$ cat src/rtl/gray_counter_updn.sv
// Up/down binary counter with a registered Gray-coded copy and a wrap pulse.
// Gray is encoded from the next-state binary so the output flop never glitches.
module gray_counter_updn #(
    parameter int          WIDTH    = 4,
    parameter int unsigned INIT_BIN = 0
) (
    input  logic             clk,
    input  logic             rst,
    input  logic             en,
    input  logic             up,
    input  logic             load,
    input  logic [WIDTH-1:0] load_bin,
    output logic [WIDTH-1:0] bin,
    output logic [WIDTH-1:0] gray,
    output logic             wrap
);

    localparam logic [WIDTH-1:0] INIT_B = WIDTH'(INIT_BIN);
    localparam logic [WIDTH-1:0] INIT_G = INIT_B ^ (INIT_B >> 1);
    localparam logic [WIDTH-1:0] ONES   = '1;

    logic [WIDTH-1:0] bin_nx;
    logic             wrap_nx;

    always_comb begin
        bin_nx  = bin;
        wrap_nx = 1'b0;
        if (load) begin
            bin_nx = load_bin;
        end else if (en) begin
            if (up) begin
                bin_nx  = bin + 1'b1;
                wrap_nx = (bin == ONES);
            end else begin
                bin_nx  = bin - 1'b1;
                wrap_nx = (bin == '0);
            end
        end
    end

    always_ff @(posedge clk) begin
        if (rst) begin
            bin  <= INIT_B;
            gray <= INIT_G;
            wrap <= 1'b0;
        end else begin
            bin  <= bin_nx;
            gray <= bin_nx ^ (bin_nx >> 1);
            wrap <= wrap_nx;
        end
    end

endmodule

$ cat config.mk
export PLATFORM = asap7
export DESIGN_NAME = gray_counter_updn
export DESIGN_NICKNAME = d
export VERILOG_FILES = /design/src/rtl/gray_counter_updn.sv
export SDC_FILE = /design/constraint.sdc
export NUM_CORES = 1
export LEC_CHECK = 0
export BUFFER_PORTS_ARGS = -buffer_cell BUFx2_ASAP7_75t_R
export CAP_MARGIN = 15
export CORE_AREA = 1 1 5.1 5.3
export CORNER = TC
export CTS_CLUSTER_SIZE = 28
export DETAILED_ROUTE_END_ITERATION = 6
export DIE_AREA = 0 0 6.1 6.3
export MAX_ROUTING_LAYER = M5
export PLACE_DENSITY = 0.71
export SLEW_MARGIN = 30
export SYNTH_ARGS = -nofsm -noshare
export SYNTH_HDL_FRONTEND = slang
export SYNTH_SLANG_ARGS = --single-unit
$ cat constraint.sdc
# times in ps, capacitances in fF
create_clock -name clk -period 764 [get_ports clk]
set_clock_uncertainty 5 [all_clocks]
set_input_delay 76.4 -clock clk [delete_from_list [all_inputs] [get_ports clk]]
set_output_delay 76.4 -clock clk [all_outputs]
set_load 2 [all_outputs]
$ cat asap7_excerpts/config.mk
# Excerpt of asap7/config.mk
# The design's config.mk overrides what is set with ?=.
export DONT_USE_CELLS          = *x1p*_ASAP7* *xp*_ASAP7*
export DONT_USE_CELLS          += SDF* ICG*
export IO_PLACER_H             ?= M4
export IO_PLACER_V             ?= M5
export MIN_ROUTING_LAYER       ?= M2
export MIN_CLK_ROUTING_LAYER   ?= M4
export MAX_ROUTING_LAYER       ?= M7
$ cat asap7_excerpts/tech.lef
# Excerpt of asap7/lef/asap7_tech_1x_201209.lef
LAYER M1
  TYPE ROUTING ;
  DIRECTION VERTICAL ;
  PITCH 0.036 ;
  WIDTH 0.018 ;
END M1
LAYER M2
  TYPE ROUTING ;
  DIRECTION HORIZONTAL ;
  WIDTH 0.018 ;
  PITCH 0.045 0.036 ;
END M2
LAYER M3
  TYPE ROUTING ;
  DIRECTION VERTICAL ;
  PITCH 0.036 ;
  WIDTH 0.018 ;
END M3
LAYER M4
  TYPE ROUTING ;
  DIRECTION HORIZONTAL ;
  PITCH 0.048 ;
  WIDTH 0.024 ;
END M4
LAYER M5
  TYPE ROUTING ;
  DIRECTION VERTICAL ;
  PITCH 0.048 ;
  WIDTH 0.024 ;
END M5
LAYER M6
  TYPE ROUTING ;
  DIRECTION HORIZONTAL ;
  PITCH 0.064 ;
  WIDTH 0.032 ;
END M6
LAYER M7
  TYPE ROUTING ;
  DIRECTION VERTICAL ;
  PITCH 0.064 ;
  WIDTH 0.032 ;
  TYPE ROUTING ;
  DIRECTION VERTICAL ;
END M7
# Excerpt of asap7/lef/asap7sc7p5t_28_R_1x_220121a.lef
SITE asap7sc7p5t
  CLASS CORE ;
  SIZE 0.054 BY 0.270 ;
END asap7sc7p5t
$ cat asap7_excerpts/setRC.tcl
# Excerpt of asap7/setRC.tcl
# kohm/um and fF/um, for estimates until the routed wires are extracted.
set_layer_rc -layer M2 -resistance 4.62311E-02 -capacitance 1.84542E-01
set_layer_rc -layer M3 -resistance 3.63251E-02 -capacitance 1.53955E-01
set_layer_rc -layer M4 -resistance 2.03083E-02 -capacitance 1.89434E-01
set_layer_rc -layer M5 -resistance 1.93005E-02 -capacitance 1.71593E-01
set_layer_rc -layer M6 -resistance 1.18619E-02 -capacitance 1.76146E-01
set_layer_rc -layer M7 -resistance 1.25311E-02 -capacitance 1.47030E-01
set_wire_rc -signal -resistance 3.23151E-02 -capacitance 1.73323E-01
set_wire_rc -clock -resistance 5.13971E-02 -capacitance 1.44549E-01
$ cat asap7_excerpts/cells.lib
/* Parts of the Liberty data used for synthesis and timing (excerpt, values as in the source).
   Cells: for some kinds of gate, the type with the most instances after synthesis (run 1). Some
   cells of the worst setup path after synthesis (run 1) are included. Delay tables are given for
   some arcs of that path, cut to the rows and columns near its slews and loads. Where several
   tables fit an arc's edges, the slowest sets its delay; tables that set no delay on this path are
   left out. Units and nominal conditions, the same in each file, are given once. Other cells,
   attributes and tables are omitted. */
/* asap7/lib/NLDM/asap7sc7p5t_AO_RVT_TT_nldm_211120.lib.gz */
library (asap7sc7p5t_AO_RVT_TT_nldm_211120) {
  delay_model : table_lookup;
  capacitive_load_unit (1,ff);
  leakage_power_unit : "1pW";
  time_unit : "1ps";
  voltage_unit : "1V";
  input_threshold_pct_fall : 50;
  input_threshold_pct_rise : 50;
  nom_temperature : 25;
  nom_voltage : 0.7;
  output_threshold_pct_fall : 50;
  output_threshold_pct_rise : 50;
  slew_lower_threshold_pct_fall : 10;
  slew_lower_threshold_pct_rise : 10;
  slew_upper_threshold_pct_fall : 90;
  slew_upper_threshold_pct_rise : 90;
  operating_conditions (PVT_0P7V_25C) {
    process : 1;
    temperature : 25;
    voltage : 0.7;
  }
  lu_table_template (delay_template_7x7_x1) {
    variable_1 : input_net_transition;
    variable_2 : total_output_net_capacitance;
  }
  cell (AO21x1_ASAP7_75t_R) {
    area : 0.08748;
    pin (Y) {
      direction : output;
      function : "(A1 * A2) + (B)";
      timing () {
        related_pin : "A2";
        timing_sense : positive_unate;
        timing_type : combinational;
        cell_fall (delay_template_7x7_x1) {
          index_1 ("10, 20");
          index_2 ("0.72, 1.44");
          values ( \
            "20.3209, 23.341", \
            "23.3386, 26.3504" \
          );
        }
      }
    }
    pin (A1) {
      direction : input;
      capacitance : 0.556025;
    }
    pin (A2) {
      direction : input;
      capacitance : 0.57002;
    }
    pin (B) {
      direction : input;
      capacitance : 0.570737;
    }
  }
}
/* asap7/lib/NLDM/asap7sc7p5t_INVBUF_RVT_TT_nldm_220122.lib.gz */
library (asap7sc7p5t_INVBUF_RVT_TT_nldm_211120) {
  cell (INVx1_ASAP7_75t_R) {
    area : 0.04374;
    leakage_power () {
      value : 51.1588;
    }
    pin (Y) {
      direction : output;
      function : "!A";
    }
    pin (A) {
      direction : input;
      capacitance : 0.619928;
    }
  }
}
/* asap7/lib/NLDM/asap7sc7p5t_SEQ_RVT_TT_nldm_220123.lib */
library (asap7sc7p5t_SEQ_RVT_TT_nldm_220123) {
  lu_table_template (delay_template_7x7) {
    variable_1 : input_net_transition;
    variable_2 : total_output_net_capacitance;
  }
  cell (DFFHQNx1_ASAP7_75t_R) {
    area : 0.2916;
    leakage_power () {
      value : 229.737;
    }
    pin (QN) {
      direction : output;
      function : "IQN";
      timing () {
        related_pin : "CLK";
        timing_sense : non_unate;
        timing_type : rising_edge;
        cell_rise (delay_template_7x7) {
          index_1 ("5, 10");
          index_2 ("2.88, 5.76");
          values ( \
            "59.6949, 73.0025", \
            "61.4278, 74.7336" \
          );
        }
      }
    }
    pin (CLK) {
      direction : input;
      capacitance : 0.474736;
    }
    pin (D) {
      direction : input;
      capacitance : 0.558822;
    }
    ff (IQN,IQNN) {
      clocked_on : "CLK";
      next_state : "!D";
    }
  }
}
/* asap7/lib/NLDM/asap7sc7p5t_SIMPLE_RVT_TT_nldm_211120.lib.gz */
library (asap7sc7p5t_SIMPLE_RVT_TT_nldm_211120) {
  lu_table_template (delay_template_7x7_x1) {
    variable_1 : input_net_transition;
    variable_2 : total_output_net_capacitance;
  }
  cell (AND4x1_ASAP7_75t_R) {
    area : 0.10206;
    leakage_power () {
      value : 92.1278;
    }
    pin (Y) {
      direction : output;
      function : "(A * B * C * D)";
    }
    pin (A) {
      direction : input;
      capacitance : 0.59462;
    }
    pin (B) {
      direction : input;
      capacitance : 0.552521;
    }
    pin (C) {
      direction : input;
      capacitance : 0.549304;
    }
    pin (D) {
      direction : input;
      capacitance : 0.567779;
    }
  }
  cell (FAx1_ASAP7_75t_R) {
    area : 0.20412;
    pin (CON) {
      direction : output;
      function : "(!A * !B) + (!A * !CI) + (!B * !CI)";
      timing () {
        related_pin : "B";
        timing_sense : negative_unate;
        timing_type : combinational;
        when : "(!A * CI)";
        cell_rise (delay_template_7x7_x1) {
          index_1 ("20, 40");
          index_2 ("0.72, 1.44, 2.88");
          values ( \
            "25.1712, 31.0582, 42.4856", \
            "31.3969, 37.3889, 48.8179" \
          );
        }
      }
    }
    pin (SN) {
      direction : output;
      function : "(A * B * !CI) + (A * !B * CI) + (!A * B * CI) + (!A * !B * !CI)";
    }
    pin (A) {
      direction : input;
      capacitance : 1.82696;
    }
    pin (B) {
      direction : input;
      capacitance : 1.99671;
    }
    pin (CI) {
      direction : input;
      capacitance : 1.49446;
    }
  }
  cell (OR4x1_ASAP7_75t_R) {
    area : 0.10206;
    leakage_power () {
      value : 88.8269;
    }
    pin (Y) {
      direction : output;
      function : "(A) + (B) + (C) + (D)";
    }
    pin (A) {
      direction : input;
      capacitance : 0.596175;
    }
    pin (B) {
      direction : input;
      capacitance : 0.551855;
    }
    pin (C) {
      direction : input;
      capacitance : 0.547777;
    }
    pin (D) {
      direction : input;
      capacitance : 0.567232;
    }
  }
  cell (OR5x1_ASAP7_75t_R) {
    area : 0.11664;
    pin (Y) {
      direction : output;
      function : "(A) + (B) + (C) + (D) + (E)";
      timing () {
        related_pin : "E";
        timing_sense : positive_unate;
        timing_type : combinational;
        cell_fall (delay_template_7x7_x1) {
          index_1 ("5, 10, 20");
          index_2 ("0.72, 1.44");
          values ( \
            "45.4282, 49.9858", \
            "46.5301, 51.051", \
            "48.4148, 52.9409" \
          );
        }
      }
    }
    pin (A) {
      direction : input;
      capacitance : 0.516661;
    }
    pin (B) {
      direction : input;
      capacitance : 0.469667;
    }
    pin (C) {
      direction : input;
      capacitance : 0.468006;
    }
    pin (D) {
      direction : input;
      capacitance : 0.468636;
    }
    pin (E) {
      direction : input;
      capacitance : 0.505944;
    }
  }
  cell (XOR2x2_ASAP7_75t_R) {
    area : 0.16038;
    pin (Y) {
      direction : output;
      function : "(A * !B) + (!A * B)";
      timing () {
        related_pin : "B";
        timing_sense : negative_unate;
        timing_type : combinational;
        when : "A";
        cell_fall (delay_template_7x7_x1) {
          index_1 ("40, 80");
          index_2 ("1.44, 2.88, 5.76");
          values ( \
            "33.2331, 36.2239, 41.3969", \
            "37.781, 40.801, 45.9753" \
          );
        }
      }
    }
    pin (A) {
      direction : input;
      capacitance : 0.920837;
    }
    pin (B) {
      direction : input;
      capacitance : 0.972031;
    }
  }
}
== Yosys cells after proc, flatten, opt, wreduce, memory -nomap -nowiden ==
Index checks and enable logic that the tools add are counted.

* Add/sub/neg operators: 2
* Equality and inequality tests: 1
* Multiplexer cells: 4
* Bitwise logic cells: 2
* Reduce and logical (&&, ||, !) cells: 2

{| class="wikitable"
|+ Operator list
! operator !! number
|-
| $mux 4 || 3
|-
| $add 4x1->4 const B || 1
|-
| $eq 4x4->1 const B || 1
|-
| $logic_not 4->1 || 1
|-
| $sub 4x1->4 const B || 1
|-
| $xor 4x3->4 || 1
|-
| $reduce_or 3->1 || 1
|-
| $mux 1 || 1
|-
| $not 1->1 || 1
|}

* Bits in registers: 9
* Input bits: 9
* Output and inout port bits: 9
* Logic and storage cells: 14

== Longest topological paths before layout ==
Gate-level depths: netlist (run 1).

* Depth in word-level cells: 5
* Depth in mapped cells: 7

== Worst setup path after synthesis (run 1) ==
Ideal clock, no wire load.

* Path kind: flip-flop to flip-flop
* From: reg bin[0]
* To: reg gray[2]
* Library setup time: 21.0 ps
* Arrival: 249.5 ps
* Required time: 738.0 ps
* Slack: 488.5 ps
* Stages on the path, launching flop included: 8
* Buffers on the path: 0
* Cells stage by stage: DFFHQNx1 INVx2 FAx1 XOR2x2 AO21x1 AO31x2 OR5x1 OAI21x1

* Longest elaborated chain between the ends: 5
* Elaborated cells on any way between the ends: 6
* Those cells by class: 2 x add/sub; 3 x mux; 1 x bitwise

{| class="wikitable"
|+ Ends and longest elaborated chain
! item !! RTL line !! source
|-
| start, declared || 13 || <nowiki>output logic [WIDTH-1:0] bin,</nowiki>
|-
| start signal, assigned || 47 || <nowiki>bin <= bin_nx;</nowiki>
|-
| $sub 4x1->4 or $add 4x1->4 (tied branches) || 35, 32 ||
|-
| $mux 4 (*) || 31 || <nowiki>if (up) begin</nowiki>
|-
| $mux 4 (*) || 30 || <nowiki>end else if (en) begin</nowiki>
|-
| $mux 4 (*) || 28 || <nowiki>if (load) begin</nowiki>
|-
| $xor 4x3->4 (*) || 48 || <nowiki>gray <= bin_nx ^ (bin_nx >> 1);</nowiki>
|-
| end signal, assigned || 48 ||
|-
| end, declared || 14 || <nowiki>output logic [WIDTH-1:0] gray,</nowiki>
|}

Every way passes the cells marked *; elsewhere a longest branch is shown, timed or not.
A chain may end at the register's enable or synchronous reset.

== Final worst setup path (run 1) ==
* From: reg bin[0]
* To: reg gray[1]

The elaborated chain is that of the path after synthesis.

== The excerpt's cells in the synthesized netlist (run 1) ==
{| class="wikitable"
|+ Instances and area
! library cell !! number !! total area (sq um)
|-
| DFFHQNx1 || 8 || 2.333
|-
| INVx1 || 7 || 0.306
|-
| AND4x1 || 4 || 0.408
|-
| OR4x1 || 3 || 0.306
|-
| XOR2x2 || 2 || 0.321
|-
| AO21x1 || 2 || 0.175
|-
| FAx1 || 1 || 0.204
|-
| OR5x1 || 1 || 0.117
|-
| types not in the excerpt (18) || 30 || 3.106
|-
| all cells || 58 || 7.275
|}

== Slew, load and delay along the worst setup path after synthesis (run 1) ==
Ideal clock, no wire load.

* Path kind: flip-flop to flip-flop
* Launch clock arrival: 0.0 ps

{| class="wikitable"
|+ Arcs
! library cell !! timing arc !! edge in and out !! input transition (ps) !! output load (fF) !! cell delay (ps)
|-
| DFFHQNx1 || CLK to QN || rise to rise || 0.0 || 3.12 || 59.1
|-
| INVx2 || A to Y || rise to fall || 39.1 || 5.08 || 22.3
|-
| FAx1 || B to CON || fall to rise || 25.3 || 0.97 || 28.9
|-
| XOR2x2 || B to Y || rise to fall || 40.1 || 1.72 || 33.8
|-
| AO21x1 || A2 to Y || fall to fall || 13.0 || 1.03 || 22.5
|-
| AO31x2 || A2 to Y || fall to fall || 12.0 || 2.33 || 23.0
|-
| OR5x1 || E to Y || fall to fall || 12.2 || 1.25 || 50.3
|-
| OAI21x1 || B to Y || fall to rise || 20.2 || 0.56 || 9.6
|}

* Arrival: 249.5 ps
* Required time: 738.0 ps
* Slack: 488.5 ps

==> results of run 1 <==
==> routing by layer <==
metal | GRT usage [%] | vias to the layer above | part of all wire, %
M7 | - | - | 0
M6 | - | 0 | 0
M5 | 3.59 | 0 | 8.1
M4 | 1.15 | 11 | 6.3
M3 | 7.65 | 24 | 46
M2 | 8.45 | 270 | 38
M1 | - | 224 | -
==> power groups by stage <==
stage	Clock [mW]	Combinational (mW)	Sequential [mW]
2_1_floorplan	0	0.00888	0.0150
3_3_place_gp	0	0.0114	0.0152
3_5_place_dp	0	0.0115	0.0151
4_1_cts	0.00792	0.0115	0.0148
5_1_grt	0.00867	0.0120	0.0149
6_report	0.00784	0.0114	0.0148
==> stage by stage <==
step	cells	power, mW
after global placement	103	0.0265
after global routing	106	0.0355
after floorplan	58	0.0239
final	106	0.0340
after CTS	106	0.0342
after detailed placement	103	0.0266
==> flip-flops by register name, indices dropped and copies added (netlist names) <==
name and flops:
bin 4, gray 3, wrap 1
==> cell usage after synthesis (2+ instances only) <==
cell,count,share of area (%)
AND2x2,4,4.8
AND4x1,4,5.6
AO21x1,2,2.4
DFFHQNx1,8,32
INVx1,7,4.2
INVx2,5,4.0
NAND2x1,3,3.6
NOR2x1,2,2.4
OA21x2,2,2.8
OAI21x1,2,3.2
OR4x1,3,4.2
XOR2x2,2,4.4
==> worst min path at each step <==
stage,from,endpoint,slack [ps],depth (start not counted)
3_5_place_dp,bin[3],gray[2],88,3
2_1_floorplan,rst,bin[0],69,1
5_1_grt,rst,bin[1],52,2
3_3_place_gp,bin[3],gray[2],88,3
6_report,rst,bin[0],53,2
4_1_cts,rst,bin[0],53,2
==> worst reg2reg max path, delay by kind of cell (launching register included) <==
kind	cells	stage delay [ps]
adder cells (fa/ha/maj)	1	46
AND/OR/NAND/NOR	2	31
AO/OA/AOI/OAI	2	64
XOR/XNOR	1	41
flip-flops	1	66
buffers and inverters	1	24
==> layout make-up <==
type / count / area, µm²
repair buffers: 17 / 1.24
fillers: 91 / 7.01
flip-flops and latches: 8 / 2.33
well taps: 30 / 0.875
inverters: 13 / 0.671
multi-input cells: 35 / 4.05
clock buffers: 3 / 0.219
==> placed cells by master (no fill, tap or decap), types with 2 or more instances in the layout <==
master,instances
AND2x2,4
AND4x1,4
AO21x1,2
BUFx2,20
DFFHQNx1,8
INVx1,7
INVx2,5
NAND2x1,3
NOR2x1,2
OA21x2,2
OAI21x1,2
OR4x1,3
XOR2x2,2
==> cell families after synthesis <==
| family | count (synthesis) | share of synthesized area (%) |
|---|---|---|
| and+or+nand+nor | 21 | 29.1 |
| buffers and inverters | 15 | 12.2 |
| AOI/OAI and AO/OA | 9 | 14.8 |
| DFF | 8 | 32.1 |
| xor gates and xnor gates | 4 | 9.02 |
| adders and majority gates | 1 | 2.81 |
==> qor.txt, run 1 <==
JOB
------------------------------------------------------------------------------
Count of maximum capacitance violations                                      0

GRT
------------------------------------------------------------------------------
First-pass GRT wire length                                              205 µm
Global-route total usage across every layer                              5.49%
Number of global-route vias before repair                                  560
Total global routing overflow                                                0
Largest net degree at the start of global routing                            9

LOGIC SYNTHESIS
------------------------------------------------------------------------------
Distinct cell type count after synthesis                                    26
Yosys warning count                                                          1
Summed instance area of the synthesized netlist                       7.28 µm²
#FFs+latches synth                                                           8
Syn Area/Cell                                                        0.125 µm²
Net count of the mapped netlist                                             68
Flip-flop cell with the highest count after synthesis                 DFFHQNx1
Cells after Synth                                                           58
Post-synthesis sequential area ratio                                     32.1%
Asr flop ratio synth                                                        0%

POWER AND IR DROP
------------------------------------------------------------------------------
Net Switching                                                          10.3 µW
Combinational fraction of design power                                   33.4%
Proportion of power drawn by the clock network                           23.1%
Power Density                                                      3620 nW/µm²
Sequential power share                                                   43.5%
Leakage dissipation                                                    6.97 nW
Switching share of total power                                           30.3%
Maximum vdd drop                                                      0.939 mV
P_int                                                                  23.7 µW

ROUTE
------------------------------------------------------------------------------
M2 Wirelength                                                            42 µm
M4 wire len                                                               7 µm
Routed length on M3                                                      51 µm
Total via count in the routed design                                       529
Number of DRC markers in iteration 0                                         4
Via density per instance                                                  4.99
Detailed-route DRC error count                                               0
Post-detailed-routing wire length                                       111 µm
Wirelength per Cell                                                    1.05 µm
First-pass iteration count of the detailed router                            2
Post-DRT Antenna Nets                                                        0

PLACED DESIGN
------------------------------------------------------------------------------
Number of input and output port buffers inserted                            17
Half-perimeter wire length after detailed placement                     100 µm
Setup Slack @ Placement                                                 461 ps
Placer congestion estimate                                               0.569
Area after detailed placement                                         9.17 µm²

TIMING
------------------------------------------------------------------------------
Smallest setup slack after layout                                       484 ps
Worst Tran Pin Value                                                   46.5 ps
Upper clock frequency limit                                           3.58 GHz
Unrepaired setup endpoints after global routing                          false
Headroom to the max-slew limit                                           85.5%
Final-report setup violation count                                           0
Part of the cycle the worst path needs                                   36.6%
Final critical delay including setup and external delays                280 ps
Final Hold Viols                                                             0
Worst-case hold slack                                                  53.4 ps
Max-slew violation count                                                     0
Total negative slack for setup checks                                     0 ps

SETUP PATH
------------------------------------------------------------------------------
Critical path cell sequence                                       INVx2, FAx1, NAND2x1, OA211x2, AOI21x1, XNOR2x2, AND2x2
Type of origin of the critical path                                  flip-flop
Critical path start-end classification                              reg -> reg
Data required, critical path                                            794 ps
Max stage delay on crit path                                             66 ps
Worst-path maximum fanout                                                    4
Buf/Inv on CP                                                                1
Standard cell with the maximum stage delay on the critical path       DFFHQNx1
End of the worst register-to-register path                             gray[1]
Crit path DAT                                                           309 ps
Worst reg2reg path startpoint                                           bin[0]
Worst setup slack for register-to-register paths                        484 ps
Critical Path Stages                                                         7
Largest delay contributor family on the critical path               flip-flops
Number of cells on the worst reg-to-reg path                                 7
Timing endpoint of the critical path                                   gray[1]
Element type at the critical path end                                flip-flop
Launching element of the worst setup path                               bin[0]

DIE
------------------------------------------------------------------------------
I/O pin count                                                               18
Floorplan Core Area                                                   16.4 µm²
Site row count                                                              15
Initial Util                                                             44.4%
Die area                                                              38.4 µm²
Die boundary width                                                     6.10 µm
Height of the die                                                      6.30 µm

CLOCK NETWORK
------------------------------------------------------------------------------
Number of sinks on the clock net                                             8
Bufs on Longest Clock Path                                                   2
Cell at the root of the clock tree                                       BUFx2
Cts bufs inserted                                                            3
CTS H-tree lvls                                                              1
Skew-Pair Late Insertion Delay                                           37 ps
Clock transition at the registers of the reported paths                  15 ps
Gates resized, CTS repair                                                    0
TritonCTS clock tree                                                     built
Post-CTS repair timing setup buffer count                                    0
Post-cts hold buffer count                                                   0

CELLS AND AREA
------------------------------------------------------------------------------
Final design utilization                                                 57.2%
Area growth from synthesis to final layout                               29.1%
Post-route cell area                                                  9.39 µm²
NumNets Final                                                               88
Layout cell share with drive strength beyond 1                           48.7%
Antenna Cells                                                                0

OUTCOME
------------------------------------------------------------------------------
Run status                                                           completed

HOLD PATH
------------------------------------------------------------------------------
Path type of the worst min-delay path                                in -> reg

(Power assumes the default switching activity.)
==> inputs of run 2 (changes only) <==
==> constraint.sdc (replaced) <==
# times in ps, capacitances in fF
create_clock -name clk -period 265 [get_ports clk]
set_clock_uncertainty 5 [all_clocks]
set_input_delay 26.5 -clock clk [delete_from_list [all_inputs] [get_ports clk]]
set_output_delay 26.5 -clock clk [all_outputs]
set_load 2 [all_outputs]
==> run 2 against run 1 <==
  * Design area grew 3.7%
  * Non-clock buffer count is 4 higher
  * Flip-flop and latch count unchanged
  * Count of clock-buffer cells in the layout stayed put
  * Die area did not move
  * Setup slack worse by 480 ps
  * Cell count rose by 3.8%
  * Wire length rose by 15%
  * Register-to-register slack got worse by 480 ps
  * Via count increased by 4.9%
  * First-iteration DRC count is 75% higher
  * Sequential power rose to 2.9 times the previous value
==> qor.txt, run 2 (synthesis gave the netlist of run 1 again) <==
POWER AND IR DROP
----------------------------------------------------------------------------
Proportion of power drawn by the clock network                         23.8%   +0.7 points
Switching share of total power                                         31.3%   +0.99 points
Leakage dissipation                                                  7.51 nW   +7.8%
P_int                                                                69.9 µW   +190%
Power Density                                                   10400 nW/µm²   +190%
Sequential power share                                                 41.5%   -2.0 points
Combinational fraction of design power                                 34.7%   +1.3 points
Net Switching                                                        31.8 µW   +210%
Maximum vdd drop                                                     2.69 mV   +190%

CELLS AND AREA
----------------------------------------------------------------------------
Max reg flops                                                              4   unchanged
Antenna Cells                                                              0   unchanged
Post-route cell area                                                9.74 µm²   +3.7%
Most flop-heavy register                                                 bin
Layout cell share with drive strength beyond 1                         51.2%   +2.6 points
Storage cell area                                                   2.33 µm²   unchanged
Registers with the highest flip-flop counts                     bin x4, gray x3, wrap x1
Fill cell instance count of the final layout                             108   +19%
Area growth from synthesis to final layout                             33.9%
NumNets Final                                                             92   +4.5%
Final design utilization                                               59.4%   +2.1 points
Multi-input combinational cell area                                 4.05 µm²   unchanged
Commonest cells after routing, fill and taps aside              20 x BUFx2, 8 x DFFHQNx1, 7 x INVx1
Most common library cell in the layout ignoring fill and taps          BUFx2

GRT
----------------------------------------------------------------------------
Largest net degree at the start of global routing                          9   unchanged
Global-route total usage across every layer                            5.67%   +0.18 points
First-pass GRT wire length                                            208 µm   +1.5%
Total global routing overflow                                              0   unchanged
Number of global-route vias before repair                                522   -6.8%

DIE
----------------------------------------------------------------------------
I/O pin count                                                             18   unchanged
Floorplan Core Area                                                 16.4 µm²   unchanged
Initial Util                                                           44.4%   unchanged
Site row count                                                            15   unchanged
Height of the die                                                    6.30 µm   unchanged
Die boundary width                                                   6.10 µm   unchanged
Die area                                                            38.4 µm²   unchanged

ROUTE
----------------------------------------------------------------------------
Number of DRC markers in iteration 0                                       7   +3
First-pass iteration count of the detailed router                          2   unchanged
Via density per instance                                                5.05   +1.1%
Highest metal used                                                        M5
Wirelength per Cell                                                  1.16 µm   +11%
Post-DRT Antenna Nets                                                      0   unchanged
Total via count in the routed design                                     555   +4.9%
M2 Wirelength                                                          53 µm   +26%
Detailed-route DRC error count                                             0   unchanged
Post-detailed-routing wire length                                     128 µm   +15%
Routed length on M3                                                    61 µm   +20%
M4 wire len                                                             7 µm   unchanged

CLOCK NETWORK
----------------------------------------------------------------------------
TritonCTS clock tree                                                   built
Clock transition at the registers of the reported paths                17 ps   +2 ps
CTS H-tree lvls                                                            1   unchanged
Post-cts hold buffer count                                                 0   unchanged
Gates resized, CTS repair                                                  0   unchanged
Cell at the root of the clock tree                                     BUFx2
Skew-Pair Late Insertion Delay                                         38 ps   about the same
Cts bufs inserted                                                          3   unchanged
Bufs on Longest Clock Path                                                 2   unchanged
Number of sinks on the clock net                                           8   unchanged

TIMING
----------------------------------------------------------------------------
Headroom to the max-slew limit                                         85.7%   +0.22 points
Worst Tran Pin Value                                                 45.8 ps   -0.700 ps
Final-report setup violation count                                         0   unchanged
Max-slew violation count                                                   0   unchanged
Final Hold Viols                                                           0   unchanged
Part of the cycle the worst path needs                                 99.2%   +63 points
Final critical delay including setup and external delays              263 ps   -16.7 ps
Unrepaired setup endpoints after global routing                         true
Upper clock frequency limit                                         3.80 GHz   +6.4%

SETUP PATH
----------------------------------------------------------------------------
Worst-path maximum fanout                                                  3   -1
Critical path start-end classification                            reg -> reg
Data required, critical path                                          294 ps   -500 ps
Crit path DAT                                                         292 ps   -17 ps
Element type at the critical path end                              flip-flop
Type of origin of the critical path                                flip-flop

PLACED DESIGN
----------------------------------------------------------------------------
Number of input and output port buffers inserted                          17   unchanged
Placer congestion estimate                                             0.546   -4.0%
Half-perimeter wire length after detailed placement                   107 µm   +6.7%
Area after detailed placement                                       9.43 µm²   +2.9%

JOB
----------------------------------------------------------------------------
Count of maximum capacitance violations                                    0   unchanged

HOLD PATH
----------------------------------------------------------------------------
Path type of the worst min-delay path                              in -> reg

OUTCOME
----------------------------------------------------------------------------
Run status                                                         completed

[run 2: changes by cell type in the layout (fill, tap and decap cells not counted), sizes merged]
cell  delta
BUF      +4
[run 2: timing repair]
item                                   4_1_cts  5_1_grt
setup buffers                                0        1
setup endpoints to repair                    0        2
endpoints found under the hold margin        0        0
[run 2: per-stage QoR]
step	power, mW	instances	TNS [ps]	hold WS (ps)	setup WS [ps]
after detailed placement	0.0782	106	0	45.4	0.274
after global placement	0.0780	106	0	46.0	5.94
after global routing	0.105	110	-7.08	4.17	-5.05
final	0.102	110	0	4.01	2.11
after CTS	0.101	109	0	3.41	0.237
after floorplan	0.0688	58	-10.5	18.9	-6.55
[run 2: worst max-delay path: stages, from the launching register on]
cell and delay [ps]:
DFFHQNx1 58, INVx2 16, FAx1 46, NAND2x1 12, OA211x2 37, AOI21x1 25
XNOR2x2 40, AND2x2 19
[run 2: per-layer routing]
| metal | up-vias | global-route usage, % |
|---|---|---|
| M1 | 232 | - |
| M2 | 287 | 9.80 |
| M3 | 25 | 7.40 |
| M4 | 11 | 1.83 |
| M5 | 0 | 2.61 |
| M6 | 0 | - |
| M7 | - | - |
[run 2: power groups by stage]
stage          logic (mW)  clock network (mW)  registers [mW]
3_3_place_gp       0.0347                   0          0.0433
2_1_floorplan      0.0255                   0          0.0433
4_1_cts            0.0349              0.0241          0.0423
3_5_place_dp       0.0349                   0          0.0433
6_report           0.0353              0.0242          0.0422
5_1_grt            0.0371              0.0252          0.0424
[run 2: final timing paths]
path	cells past startpoint	slack, ps	endpoint	start
max	7	2	gray[1]	bin[1]
min	2	4	bin[0]	rst
max reg2reg	7	2	gray[1]	bin[1]
min reg2reg	3	89	gray[2]	bin[3]
[run 2: layout make-up]
type / count / area share, %
clock buffer: 3 / 2.25
inverter: 13 / 6.89
multi-input combinational: 35 / 41.6
sequential: 8 / 24.0
tap: 30 / 8.98
timing repair buffer: 21 / 16.3
==> inputs of run 3 (changes only) <==
--- a/config.mk
+++ b/config.mk
@@ -7,11 +7,11 @@
 export LEC_CHECK = 0
 export BUFFER_PORTS_ARGS = -buffer_cell BUFx2_ASAP7_75t_R
 export CAP_MARGIN = 15
-export CORE_AREA = 1 1 5.1 5.3
+export CORE_AREA = 1.5 1.5 5.6 5.8
 export CORNER = TC
 export CTS_CLUSTER_SIZE = 28
 export DETAILED_ROUTE_END_ITERATION = 6
-export DIE_AREA = 0 0 6.1 6.3
+export DIE_AREA = 0 0 7.1 7.3
 export MAX_ROUTING_LAYER = M5
 export PLACE_DENSITY = 0.71
 export SLEW_MARGIN = 30
==> run 3 against run 2 <==
  * Core utilization up 1.1 points
  * Setup slack better by 0.11 ps
  * Sequential share of layout area down 0.42 points
  * Non-clock buffer count up 2
  * Sequential power about the same
  * First-iteration DRC count down 29%
  * Global-route usage down 0.46 points
  * Register-to-register slack about the same
  * Design area up 1.8%
  * Highest routed layer unchanged
==> qor.txt, run 3 (synthesis gave the netlist of run 1 again) <==
CLOCK NETWORK
----------------------------------------------------------------------------
Cell at the root of the clock tree                                     BUFx2
Clock transition at the registers of the reported paths                16 ps   about the same
Number of sinks on the clock net                                           8   unchanged
TritonCTS clock tree                                                   built
CTS H-tree lvls                                                            1   unchanged
Post-cts hold buffer count                                                 0   unchanged
Cts bufs inserted                                                          3   unchanged
Bufs on Longest Clock Path                                                 2   unchanged
Skew-Pair Late Insertion Delay                                         38 ps   about the same
Post-CTS repair timing setup buffer count                                  0   unchanged
Gates resized, CTS repair                                                  0   unchanged

SETUP PATH
----------------------------------------------------------------------------
Worst-path maximum fanout                                                  3   unchanged
Type of origin of the critical path                                flip-flop
Data required, critical path                                          294 ps   about the same
Critical path start-end classification                            reg -> reg
Element type at the critical path end                              flip-flop
Crit path DAT                                                         292 ps   about the same
Number of cells on the worst reg-to-reg path                               7   unchanged

TIMING
----------------------------------------------------------------------------
Max-slew violation count                                                   0   unchanged
Unrepaired setup endpoints after global routing                         true
Worst Tran Pin Value                                                 47.4 ps   +1.59 ps
Upper clock frequency limit                                         3.81 GHz   about the same
Final critical delay including setup and external delays              263 ps   -0.106 ps
Part of the cycle the worst path needs                                 99.2%   about the same
Smallest setup slack after layout                                    2.22 ps   +0.106 ps
Final-report setup violation count                                         0   unchanged
Worst-case hold slack                                                4.08 ps   +0.0654 ps
Final Hold Viols                                                           0   unchanged
Headroom to the max-slew limit                                         85.2%   -0.50 points

PLACED DESIGN
----------------------------------------------------------------------------
Placer congestion estimate                                             0.544   -0.29%
Setup Slack @ Placement                                            -0.752 ps   -1.03 ps
Number of input and output port buffers inserted                          17   unchanged
Half-perimeter wire length after detailed placement                   127 µm   +19%

CELLS AND AREA
----------------------------------------------------------------------------
Layout cell share with drive strength beyond 1                         52.4%   +1.2 points
Registers with the highest flip-flop counts                     bin x4, gray x3, wrap x1
Most common library cell in the layout ignoring fill and taps          BUFx2
Area growth from synthesis to final layout                             36.3%
Commonest cells after routing, fill and taps aside              20 x BUFx2, 8 x DFFHQNx1, 7 x INVx1
Most flop-heavy register                                                 bin
NumNets Final                                                             94   +2.2%
Max reg flops                                                              4   unchanged
Antenna Cells                                                              0   unchanged

DIE
----------------------------------------------------------------------------
Die boundary width                                                   7.10 µm   +16%
Die area                                                            51.8 µm²   +35%
Initial Util                                                           44.4%   unchanged
Site row count                                                            15   unchanged
I/O pin count                                                             18   unchanged
Floorplan Core Area                                                 16.4 µm²   unchanged
Height of the die                                                    7.30 µm   +16%

GRT
----------------------------------------------------------------------------
Total global routing overflow                                              0   unchanged
Largest net degree at the start of global routing                          9   unchanged
Number of global-route vias before repair                                596   +14%
First-pass GRT wire length                                            246 µm   +18%
Global-route total usage across every layer                            5.20%   -0.46 points

ROUTE
----------------------------------------------------------------------------
Post-detailed-routing wire length                                     146 µm   +14%
First-pass iteration count of the detailed router                          2   unchanged
Detailed-route DRC error count                                             0   unchanged
Total via count in the routed design                                     549   -1.1%
Number of DRC markers in iteration 0                                       5   -2
Post-DRT Antenna Nets                                                      0   unchanged
Via density per instance                                                4.90   -2.8%
Wirelength per Cell                                                  1.30 µm   +12%

HOLD PATH
----------------------------------------------------------------------------
Hold path depth                                                            2   unchanged
Path type of the worst min-delay path                              in -> reg

POWER AND IR DROP
----------------------------------------------------------------------------
Maximum vdd drop                                                     3.28 mV   +22%
Power Density                                                   10400 nW/µm²   -0.59%
PnR Total Power                                                       103 µW   +1.2%
Leakage dissipation                                                  7.76 nW   +3.3%

JOB
----------------------------------------------------------------------------
Count of maximum capacitance violations                                    0   unchanged

OUTCOME
----------------------------------------------------------------------------
Run status                                                         completed

-- run 3: layout make-up --
| type | instances | area, µm² |
|---|---|---|
| Multi-Input combinational cell | 35 | 4.05 |
| Fill cell | 102 | 6.49 |
| Tap cell | 30 | 0.875 |
| Inverter | 13 | 0.671 |
| Clock buffer | 3 | 0.219 |
| Sequential cell | 8 | 2.33 |
| Timing Repair Buffer | 23 | 1.76 |
-- run 3: worst paths after layout --
path	startpoint	end	slack, ps
worst min-delay path	rst	bin[0]	4
worst max-delay path	bin[1]	gray[1]	2
worst max register to register	bin[1]	gray[1]	2
worst min register to register	bin[3]	gray[2]	88
-- run 3: critical path, stage by stage, from the launching register on --
cell	delay, ps
DFFHQNx1	58
INVx2	17
FAx1	47
NAND2x1	13
OA211x2	37
AOI21x1	23
XNOR2x2	40
AND2x2	19
-- run 3: metal layers --
layer / up-vias / global-route usage (%) / wire length (µm)
M1: 236 / - / -
M2: 269 / 7.65 / 58
M3: 31 / 7.31 / 65
M4: 13 / 0.973 / 5
M5: 0 / 3.82 / 16
M6: 0 / - / 0
M7: - / - / 0
-- run 3: power by group --
part / leakage [nW] / switching (mW) / internal [mW]
combinational: 5.74 / 0.0178 / 0.0189
sequential: 1.81 / 0.00182 / 0.0404
clock: 0.205 / 0.0123 / 0.0116
-- run 3: metrics by stage --
| step | instance area (µm²) | TNS (ps) | cells | util (%) |
|---|---|---|---|---|
| final | 9.91 | 0 | 112 | 60.4 |
| after floorplan | 7.28 | -10.5 | 58 | - |
| after CTS | 9.74 | 0 | 110 | 59.4 |
| after global routing | 9.91 | -4.72 | 112 | 60.4 |
| after detailed placement | 9.52 | -0.752 | 107 | 58.0 |
| after global placement | 9.52 | 0 | 107 | 58.0 |
